[config.mk]
export PLATFORM = asap7
export DESIGN_NAME = timer_arbiter
export DESIGN_NICKNAME = d
export VERILOG_FILES = /design/src/rtl/timer_arb_pkg.sv /design/src/rtl/timer_core.sv /design/src/rtl/timer_arbiter.sv
export SDC_FILE = /design/constraint.sdc
export NUM_CORES = 1
export LEC_CHECK = 0
export ABC_AREA = 1
export BUFFER_PORTS_ARGS = -buffer_cell BUFx2_ASAP7_75t_R
export CORE_MARGIN = 1
export CORE_UTILIZATION = 45
export CORNER = TC
export CTS_CLUSTER_SIZE = 14
export DETAILED_ROUTE_END_ITERATION = 16
export HOLD_SLACK_MARGIN = 5.0
export PLACE_DENSITY = 0.69
export SETUP_SLACK_MARGIN = 50.0
export SLEW_MARGIN = 15
export SYNTH_ARGS = -nofsm -noshare
export SYNTH_HDL_FRONTEND = slang
export SYNTH_SLANG_ARGS = --single-unit
[constraint.sdc]
# times in ps, capacitances in fF
create_clock -name clk -period 410 [get_ports clk]
set_clock_uncertainty 10 [all_clocks]
set_input_delay 61.5 -clock clk [delete_from_list [all_inputs] [get_ports clk]]
set_output_delay 61.5 -clock clk [all_outputs]
set_load 0.5 [all_outputs]
[src/rtl/timer_arb_pkg.sv]
// timer_arb_pkg: shared FSM state type and default sizes for timer_arbiter
package timer_arb_pkg;
  typedef enum logic [1:0] {IDLE, LOAD, RUN, DONE} state_t;
  localparam int CW_DEF = 4;
  localparam int NREQ_DEF = 4;
endpackage

[src/rtl/timer_core.sv]
// timer_core: async-reset up-counter cleared by load, stepped by en; hit flags count==tc
//   clk, reset : clock and asynchronous active-high reset
//   load, en   : clear to zero (wins over en) / increment
//   tc         : terminal count compared against count
//   count, hit : live value and combinational terminal-count match
module timer_core #(
  parameter int CW = 4
) (
  input  logic          clk,
  input  logic          reset,
  input  logic          load,
  input  logic          en,
  input  logic [CW-1:0] tc,
  output logic [CW-1:0] count,
  output logic          hit
);
  assign hit = count == tc;
  always_ff @(posedge clk or posedge reset)
    if (reset) count <= '0;
    else if (load) count <= '0;
    else if (en) count <= count + 1'b1;
endmodule

[src/rtl/timer_arbiter.sv]
// timer_arbiter: round-robin scheduler sharing one interval timer between NREQ requesters
//   clk, reset : clock and asynchronous active-high reset
//   pause      : present only with TIMER_ARB_PAUSE_EN; freezes the RUN state and counter
//   req, len   : request levels and packed per-requester terminal counts
//   gnt, done  : one-hot grant (LOAD..DONE) and one-cycle completion pulse
//   busy, owner, count : non-IDLE flag, current/last owner index, live timer value
module timer_arbiter
  import timer_arb_pkg::*;
#(
  parameter int NREQ = NREQ_DEF,
  parameter int CW = CW_DEF,
  localparam int IDW = $clog2(NREQ)
) (
  input  logic             clk,
  input  logic             reset,
`ifdef TIMER_ARB_PAUSE_EN
  input  logic             pause,
`endif
  input  logic [NREQ-1:0]    req,
  input  logic [NREQ*CW-1:0] len,
  output logic [NREQ-1:0]    gnt,
  output logic [NREQ-1:0]    done,
  output logic               busy,
  output logic [IDW-1:0]     owner,
  output logic [CW-1:0]      count
);
  state_t state;
  logic [IDW-1:0] last, sel, j;
  logic [NREQ-1:0] oh;
  logic [CW-1:0] tc;
  logic [CW-1:0] lens [NREQ];
  logic hit, abort, hold;
`ifdef TIMER_ARB_PAUSE_EN
  assign hold = pause;
`else
  assign hold = 1'b0;
`endif
  always_comb
    for (int i = 0; i < NREQ; i++) lens[i] = len[i*CW +: CW];
  // Scan downward so the nearest requester after last is the one left in sel.
  always_comb begin
    sel = '0;
    j = '0;
    for (int k = NREQ; k >= 1; k--) begin
      j = IDW'((int'(last) + k) % NREQ);
      if (req[j]) sel = j;
    end
  end
  always_comb begin
    oh = '0;
    oh[sel] = 1'b1;
  end
  assign abort = (state == LOAD || state == RUN) && !req[owner];
  timer_core #(.CW(CW)) u_core (
    .clk(clk),
    .reset(reset),
    .load(state == LOAD || abort),
    .en(state == RUN && !hit && !hold),
    .tc(tc),
    .count(count),
    .hit(hit)
  );
  always_ff @(posedge clk or posedge reset)
    if (reset) begin
      state <= IDLE;
      gnt <= '0;
      done <= '0;
      busy <= 1'b0;
      owner <= '0;
      last <= IDW'(NREQ - 1);
      tc <= '0;
    end else begin
      done <= '0;
      if (abort) begin
        state <= IDLE;
        gnt <= '0;
        busy <= 1'b0;
      end else
        case (state)
          IDLE: if (|req) begin
            owner <= sel;
            last <= sel;
            gnt <= oh;
            busy <= 1'b1;
            state <= LOAD;
          end
          LOAD: begin
            tc <= lens[owner];
            state <= RUN;
          end
          RUN: if (hit && !hold) begin
            done <= gnt;
            state <= DONE;
          end
          default: begin
            gnt <= '0;
            busy <= 1'b0;
            state <= IDLE;
          end
        endcase
    end
endmodule

==> impl_metrics.json, run 1 <==
{
  "synth_area_per_cell_um2": 0.129,
  "synth_top_cell_area_share_pct": 36.7,
  "drt_wl_total_um": 394,
  "period_share_pct": 81.0,
  "p_sw_mw": 0.194,
  "synth_area_leaders": "DFFASRHQNx1 37%, OAI21x1 9.3%, NOR2x1 8.1%, NAND2x1 5.9%, INVx1 5.7%",
  "dr.first_iter.drc_count": 29,
  "wl_per_cell_um": 1.34,
  "final.min_clock_period_ps": 332,
  "clkTransAtPathRegs_ps": 40,
  "path_delay_family": "compound AO/OA/AOI/OAI gates",
  "cts_setup_buffers": 0,
  "fp.dieH_um": 9.27,
  "setup_tns_ps": 0,
  "cp_cell_sequence": "INVx1, OA21x2, OAI21x1, NAND2x2, OA21x2, OAI21x1, AOI21x1",
  "first_global_vias": 1545,
  "io_buffer_count": 36,
  "area_growth_pct": 20.4,
  "fp.dieW_um": 9.27,
  "worstMarginPinSlew_ps": 205,
  "root_buffer": "BUFx2",
  "crit_path_top_delay_cell": "DFFASRHQNx1",
  "maxSlewHeadroom_pct": 36.0,
  "grt_max_degree": 24,
  "drive_gt1_share_pct": 29.9,
  "reg2reg_slack_ps": 78,
  "hold_violations": 0,
  "ys_seq_area_share_pct": 36.7,
  "path_buf_inv": 1,
  "detailed_place_hpwl_um": 319,
  "power.leakage_nw": 18.1,
  "netlist_area_um2": 23.8,
  "grt_pass1_wl_um": 662,
  "slew_viol_final": 0,
  "ios": 37,
  "drc_errors": 0,
  "nets": 264,
  "ant_nets": 0,
  "cts.repair.resized": 0,
  "dr.pass1.iters": 3,
  "syn-instance-count": 185,
  "worstPathMaxFanout": 12,
  "synth-compound-area-share_pct": 24.4,
  "core_area_um2": 50.8,
  "grt.overflow.total": 0,
  "initial_core_util_pct": 46.8,
  "r2r_start": "owner[0]$_DFFE_PP0P_",
  "vias_per_cell": 5.56,
  "p_total_mw": 0.399,
  "ff2ff_path_depth": 7,
  "cap_violations": 0,
  "antenna_cells": 0,
  "synth_comb_area_leader": "simple AND/OR/NAND/NOR gates",
  "peakVddDrop_v": 0.00263,
  "path_class": "reg2reg",
  "cts_tree": "built",
  "yosysTopAreaCell": "DFFASRHQNx1",
  "start_kind": "register",
  "synth-xor-area-share_pct": 4.72,
  "yosysWarnings": 1,
  "cpPeakStageDelay_ps": 93,
  "r2r_end": "u_core.count[1]$_DFFE_PP0P_",
  "rows": 26,
  "multi_input_area_um2": 13.0,
  "synth_fa_ha_area_share_pct": 0,
  "rsz0062_at_grt": "no",
  "clock_path_buffers": 2,
  "intPower_mw": 0.205,
  "max_freq_mhz": 3010,
  "min_to": "busy$_DFFE_PP0P_",
  "htree_levels": 1,
  "hold_path_startpoint": "busy$_DFFE_PP0P_",
  "seq_power_share_pct": 27.0,
  "setup_violations": 0,
  "cts_buffers": 3,
  "synth_seq_cells": 23,
  "ff_latch_area_um2": 8.72,
  "grt.total_usage_pct": 5.91,
  "min_path_cells": 1,
  "postCtsHoldBufs": 0,
  "power_density_nw_per_um2": 14000,
  "dieArea_um2": 85.9,
  "vias": 1628,
  "hp-class": "reg2reg",
  "p_sw_share_pct": 48.6,
  "gp_congestion": 0.553,
  "fill_cells": 288,
  "endpoint_kind": "register",
  "ys_types": 26,
  "status": "finished, final reports clean",
  "synthSimpleGateAreaFrac_pct": 25.6,
  "pwr-share-clk_pct": 7.6,
  "combPwrFrac_pct": 65.4,
  "crit_required_ps": 434,
  "cts_sinks": 23,
  "cp.arrival_ps": 356,
  "clk_latency_ps": 49
}
## power groups by stage
stage	logic (mW)	clock network [mW]	registers (mW)
3_5_place_dp	0.263	0	0.110
2_1_floorplan	0.252	0	0.0982
6_report	0.261	0.0305	0.108
5_1_grt	0.277	0.0320	0.110
4_1_cts	0.264	0.0312	0.108
3_3_place_gp	0.261	0	0.110
## kinds of logic after synthesis
kind of cell              after synthesis
AOI/OAI and AO/OA                      52
xor gates and xnor gates                7
buffers and inverters                  38
DFF                                    23
other                                   1
and+or+nand+nor                        64
## cells in the mapped netlist
| master | count |
|---|---|
| AND2x4 | 2 |
| AND3x1 | 1 |
| OAI21x1 | 19 |
| TIEHIx1 | 1 |
| OR3x1 | 2 |
| BUFx6f | 1 |
| AO22x1 | 4 |
| AOI21x1 | 6 |
| NOR2x2 | 1 |
| BUFx2 | 2 |
| INVx1 | 31 |
| AND2x2 | 10 |
| AND4x1 | 2 |
| OA21x2 | 6 |
| INVx5 | 1 |
| NAND2x1 | 16 |
| AO21x1 | 14 |
| XOR2x2 | 6 |
| BUFx3 | 3 |
| OR2x2 | 4 |
| NAND2x2 | 1 |
| XNOR2x2 | 1 |
| NAND3x1 | 3 |
| AOI211x1 | 3 |
| NOR2x1 | 22 |
| DFFASRHQNx1 | 23 |
## cell usage in the layout (no fill, tap or decap), types with 3 or more instances in the layout
cell type	count
OAI21x1	19
AOI21x1	6
AO21x1	14
OA21x2	6
AOI211x1	3
TIEHIx1	23
INVx1	31
AO22x1	4
NAND2x1	16
DFFASRHQNx1	23
OR2x2	4
NOR2x1	22
NAND3x1	3
BUFx2	40
XOR2x2	6
AND2x2	10
## sequential cells by signal, summed over array words and instances (netlist names)
signal,count
done,4
busy,1
u_core.count,4
owner,2
gnt,4
tc,4
state,2
last,2
## worst max-delay path by stage
stage / startpoint / end / slack (ps) / cells after the start
5_1_grt: owner[0]$_DFFE_PP0P_ / u_core.count[1]$_DFFE_PP0P_ / 68 / 7
3_3_place_gp: owner[0]$_DFFE_PP0P_ / u_core.count[1]$_DFFE_PP0P_ / 80 / 7
3_5_place_dp: owner[0]$_DFFE_PP0P_ / u_core.count[1]$_DFFE_PP0P_ / 81 / 7
2_1_floorplan: last[0]$_DFFE_PP1P_ / gnt[3]$_DFFE_PP0P_ / 133 / 8
4_1_cts: owner[0]$_DFFE_PP0P_ / u_core.count[1]$_DFFE_PP0P_ / 81 / 7
6_report: owner[0]$_DFFE_PP0P_ / u_core.count[1]$_DFFE_PP0P_ / 78 / 7
## through the flow
| stage | utilization, % | worst slack (ps) | cells | hold WS [ps] | area, um^2 |
|---|---|---|---|---|---|
| 4_1_cts | 56.3 | 81.0 | 293 | 45.2 | 28.6 |
| 6_report | 56.3 | 77.9 | 293 | 44.7 | 28.6 |
| 3_3_place_gp | 55.8 | 79.8 | 289 | 46.5 | 28.3 |
| 2_1_floorplan | - | 133 | 207 | 45.0 | 24.7 |
| 5_1_grt | 56.3 | 67.7 | 293 | 46.2 | 28.6 |
| 3_5_place_dp | 55.8 | 81.4 | 289 | 47.1 | 28.3 |
## layout make-up
cell class                      instances  area share, %
Clock buffer                            4           1.02
Inverter                               32           5.09
Multi-Input combinational cell        123           45.4
Sequential cell                        23           30.5
Tap cell                               52           5.30
Tie cell                               23           3.52
Timing Repair Buffer                   36           9.17
## routing by layer
metal / up-vias / routed length, um / global-route usage [%]
M7: - / 0 / 0
M6: 0 / 0 / 0
M5: 0 / 13 / 2.22
M4: 19 / 36 / 2.50
M3: 75 / 188 / 11.5
M2: 861 / 156 / 12.8
M1: 673 / - / -
## worst register-to-register path: stages, from the launching register on
cell	delay, ps
DFFASRHQNx1	93
INVx1	62
OA21x2	38
OAI21x1	15
NAND2x2	26
OA21x2	41
OAI21x1	17
AOI21x1	15
Power figures use the tool's default switching activity.
==> inputs of run 2 (changes only) <==
Settings changed: PLACE_DENSITY 0.69 to 0.71.
Clock period 410 ps to 288 ps, I/O delays scaled along.
==> run 2 against run 1 <==
Effect of this change:
- worst setup slack lost 62 ps
- utilization grew 8.1 points
- hold slack lost 26 ps
- largest cell class unchanged
- largest power group unchanged
==> impl_metrics.json, run 2 (same netlist as run 1, synthesis figures left out) <==
{
  "worstPathMaxFanout": 9,
  "path_delay_family": "compound AO/OA/AOI/OAI gates",
  "grt_max_degree": 14,
  "hold_violations": 0,
  "ant_nets": 0,
  "final_cell_mix": "37 x BUFx2, 31 x BUFx3, 25 x INVx1",
  "grt.overflow.total": 0,
  "cts_buffers": 3,
  "hp-class": "in2async",
  "status": "finished, final reports clean",
  "drt_wl_total_um": 448,
  "path_buf_inv": 2,
  "maxSlewHeadroom_pct": 63.3,
  "drive_gt1_share_pct": 42.6,
  "clock_path_buffers": 2,
  "setup_violations": 0,
  "crit_required_ps": 328,
  "finish.instance_area_um2": 32.7,
  "power.leakage_nw": 24.6,
  "cap_violations": 0,
  "path_class": "reg2reg",
  "vias": 1806,
  "endpoint_kind": "register",
  "cp.arrival_ps": 313,
  "ios": 37,
  "dr.first_iter.drc_count": 36,
  "setup_tns_ps": 0,
  "cts_sinks": 23,
  "vias_per_cell": 5.49,
  "fp.dieH_um": 9.27,
  "cp_cell_sequence": "BUFx6f, XOR2x2, OAI21x1, NAND2x1, BUFx3, AOI211x1, OAI21x1, NAND2x1",
  "period_share_pct": 94.6,
  "start_kind": "register",
  "slew_viol_final": 0,
  "dr.pass1.iters": 2,
  "drc_errors": 0,
  "peakVddDrop_v": 0.00494,
  "layout_commonest_cell": "BUFx2",
  "core_area_um2": 50.8,
  "rows": 26,
  "io_buffer_count": 36,
  "rsz0062_at_grt": "yes",
  "grt_pass1_wl_um": 729,
  "max_freq_mhz": 3670,
  "cpPeakStageDelay_ps": 68,
  "htree_levels": 1,
  "dieArea_um2": 85.9,
  "root_buffer": "BUFx2",
  "initial_core_util_pct": 46.8,
  "p_total_mw": 0.703,
  "final.min_clock_period_ps": 272,
  "clk_latency_ps": 50,
  "worstMarginPinSlew_ps": 117,
  "grt.total_usage_pct": 6.47,
  "dpl-instance-area_um2": 29.3,
  "wl_per_cell_um": 1.36,
  "crit_path_top_delay_cell": "DFFASRHQNx1",
  "power_density_nw_per_um2": 21500,
  "fp.dieW_um": 9.27,
  "clkTransAtPathRegs_ps": 41,
  "antenna_cells": 0,
  "gp_congestion": 0.556,
  "area_growth_pct": 37.7,
  "nets": 300,
  "detailed_place_hpwl_um": 332,
  "cts_tree": "built",
  "first_global_vias": 1749
}
## run 2: stage by stage
stage	hold WS, ps	setup WS [ps]	utilization [%]	std cells
2_1_floorplan	45.4	14.8	-	207
3_3_place_gp	47.6	10.6	57.7	298
3_5_place_dp	47.9	7.72	57.7	298
4_1_cts	19.1	15.5	63.0	324
5_1_grt	20.4	5.46	64.5	329
6_report	18.4	15.6	64.5	329
## run 2: routing by layer
layer  share of wire (%)  vias up  wire (um)  global-route usage (%)
M1                     -      744          -                       -
M2                    36      956        160                    13.3
M3                    50       88        222                    13.2
M4                    11       18         49                    2.83
M5                   3.6        0         16                    2.27
M6                     0        0          0                       0
M7                     0        -          0                       0
## run 2: power breakdown
group | leakage [nW] | internal (mW) | switching (mW)
Sequential | 3.60 | 0.115 | 0.0225
Clock | 0.512 | 0.0254 | 0.0303
Combinational | 20.5 | 0.252 | 0.258
## run 2: area by class of cell
type / instances / area (um^2)
tie cells: 23 / 1.01
multi-input cells: 123 / 13.3
inverters: 32 / 1.56
clock buffers: 4 / 0.423
fillers: 281 / 18.1
well taps: 52 / 1.52
repair buffers: 72 / 6.21
flip-flops and latches: 23 / 8.72
## run 2: worst register-to-register path, delay by kind of cell (launching register included)
family                    cells  stage delay [ps]
and+or+nand+nor               2               36
buffers and inverters         2               49
xor gates and xnor gates      1               43
DFF                           1               68
AOI/OAI and AO/OA             3               69
## run 2: worst paths after layout
| path | start | depth (start not counted) | to | slack, ps |
|---|---|---|---|---|
| hold / removal | reset | 3 | gnt[3]$_DFFE_PP0P_ | 18 |
| setup reg to reg | last[0]$_DFFE_PP1P_ | 8 | owner[0]$_DFFE_PP0P_ | 16 |
| min in group clk | len[14] | 4 | tc[2]$_DFFE_PP0P_ | 31 |
| setup / recovery | last[0]$_DFFE_PP1P_ | 8 | owner[0]$_DFFE_PP0P_ | 16 |
| max in group asynchronous | reset | 4 | busy$_DFFE_PP0P_ | 172 |
| hold reg to reg | busy$_DFFE_PP0P_ | 1 | busy$_DFFE_PP0P_ | 45 |
## run 2: what timing repair did
item / CTS / global route
resized for setup: 6 / 13
hold endpoints to repair: 10 / 0
hold buffers: 1 / 0
endpoints found under the setup margin: 24 / 28
setup buffers: 21 / 5
cloned: 0 / 0
pin swaps: 10 / 2
==> inputs of run 3 (changes only) <==
Settings changed: CORE_ASPECT_RATIO from default to 1.4.
==> run 3 against run 2 <==
Effect of this change:
- sequential share of layout area fell by 0.76 points
- sequential power barely moved
- clock power fell by 24%
- worst setup slack improved by 1.6 ps
==> impl_metrics.json, run 3 (same netlist as run 1, synthesis figures left out) <==
{
  "grt.overflow.total": 0,
  "p_sw_share_pct": 43.9,
  "fp.dieW_um": 8.14,
  "nets": 308,
  "clock_path_buffers": 2,
  "intPower_mw": 0.403,
  "worstMarginPinSlew_ps": 116,
  "first_global_vias": 1818,
  "dieArea_um2": 86.3,
  "power.leakage_nw": 25.3,
  "dr.first_iter.drc_count": 10,
  "clkTransAtPathRegs_ps": 38,
  "final.min_clock_period_ps": 271,
  "cts_tree": "built",
  "clk_latency_ps": 48,
  "max_freq_mhz": 3690,
  "crit_required_ps": 322,
  "path_class": "reg2reg",
  "htree_levels": 1,
  "cap_violations": 0,
  "dr.pass1.iters": 2,
  "antenna_cells": 0,
  "combPwrFrac_pct": 74.9,
  "slew_viol_final": 0,
  "crit_end": "owner[0]$_DFFE_PP0P_",
  "grt_max_degree": 14,
  "wl_per_cell_um": 1.24,
  "vias_per_cell": 5.24,
  "finish.instance_area_um2": 33.7,
  "rsz0062_at_grt": "yes",
  "endpoint_kind": "register",
  "startpoint": "last[0]$_DFFE_PP1P_",
  "maxSlewHeadroom_pct": 63.6,
  "drive_gt1_share_pct": 44.9,
  "area_growth_pct": 41.8,
  "detailed_place_hpwl_um": 332,
  "core_area_um2": 51.1,
  "drt_wl_total_um": 431,
  "setup_violations": 0,
  "worstPathMaxFanout": 8,
  "power_density_nw_per_um2": 21300,
  "final_cell_mix": "39 x BUFx2, 39 x BUFx3, 25 x INVx1",
  "dpl-instance-area_um2": 29.7,
  "start_kind": "register",
  "reg2reg_slack_ps": 17,
  "rows": 31,
  "ios": 37,
  "io_buffer_count": 36,
  "hold_violations": 0,
  "cts_sinks": 23,
  "peakVddDrop_v": 0.00415,
  "r2r_start": "last[0]$_DFFE_PP1P_",
  "fp.dieH_um": 10.6,
  "ant_nets": 0,
  "p_sw_mw": 0.315,
  "pwr-share-clk_pct": 5.9,
  "grt_pass1_wl_um": 736,
  "status": "finished, final reports clean",
  "gp_congestion": 0.497,
  "grt.total_usage_pct": 6.52,
  "root_buffer": "BUFx2",
  "period_share_pct": 94.0,
  "cts_buffers": 3,
  "cp.arrival_ps": 305,
  "ff2ff_path_depth": 8,
  "hold_ws_ps": 20.8,
  "vias": 1820,
  "drc_errors": 0,
  "seq_power_share_pct": 19.3,
  "r2r_end": "owner[0]$_DFFE_PP0P_",
  "hp-class": "in2async",
  "initial_core_util_pct": 46.6
}
[run 3: power groups by stage]
stage / combinational, mW / sequential [mW] / clock, mW
global placement: 0.409 / 0.148 / 0
floorplan: 0.366 / 0.140 / 0
finish: 0.537 / 0.138 / 0.0421
global route: 0.565 / 0.140 / 0.0451
detailed placement: 0.413 / 0.148 / 0
CTS: 0.497 / 0.138 / 0.0432
[run 3: how the worst min path moves through the flow]
stage / slack [ps] / cells past startpoint / endpoint / from
2_1_floorplan: 45 / 1 / busy$_DFFE_PP0P_ / busy$_DFFE_PP0P_
3_3_place_gp: 47 / 1 / busy$_DFFE_PP0P_ / busy$_DFFE_PP0P_
3_5_place_dp: 48 / 1 / busy$_DFFE_PP0P_ / busy$_DFFE_PP0P_
4_1_cts: 21 / 3 / done[1]$_DFF_PP0_ / reset
5_1_grt: 24 / 3 / done[1]$_DFF_PP0_ / reset
6_report: 21 / 3 / done[1]$_DFF_PP0_ / reset
[run 3: metrics by stage]
stage | TNS, ps | power, mW | worst slack (ps) | cells | utilization [%]
final | 0 | 0.718 | 17.2 | 347 | 66.0
after global routing | 0 | 0.750 | 9.52 | 347 | 66.0
after CTS | 0 | 0.678 | 19.4 | 334 | 63.4
after detailed placement | -0.459 | 0.561 | -0.459 | 309 | 58.1
after global placement | 0 | 0.558 | 2.90 | 309 | 58.1
after floorplan | 0 | 0.506 | 14.8 | 207 | -
[run 3: repair_timing]
item	4_1_cts	5_1_grt
pin swaps	13	7
hold endpoints to repair	8	0
gates resized for setup	11	9
hold buffers	1	0
cloned	0	0
setup buffers	20	13
setup endpoints to repair	25	27
[run 3: critical path: stages (launching register included)]
cell and delay (ps):
DFFASRHQNx1 67, BUFx6f 26, XOR2x2 41, OAI21x1 16, NAND2x1 20, BUFx3 22
AOI211x1 18, OAI21x1 31, NAND2x1 14
[run 3: final cells by class]
cell class	instances	area, um^2
fill	295	17.4
tap	62	1.81
timing repair buffer	80	6.84
tie	23	1.01
sequential	23	8.72
multi-input combinational	123	13.5
inverter	32	1.56
clock buffer	4	0.292
[run 3: layer usage]
layer | vias to the layer above | GRT usage, % | routed length (um)
M7 | - | 0 | 0
M6 | 0 | 0 | 0
M5 | 0 | 2.50 | 19
M4 | 18 | 2.24 | 32
M3 | 71 | 14.8 | 232
M2 | 971 | 12.0 | 147
M1 | 760 | - | -
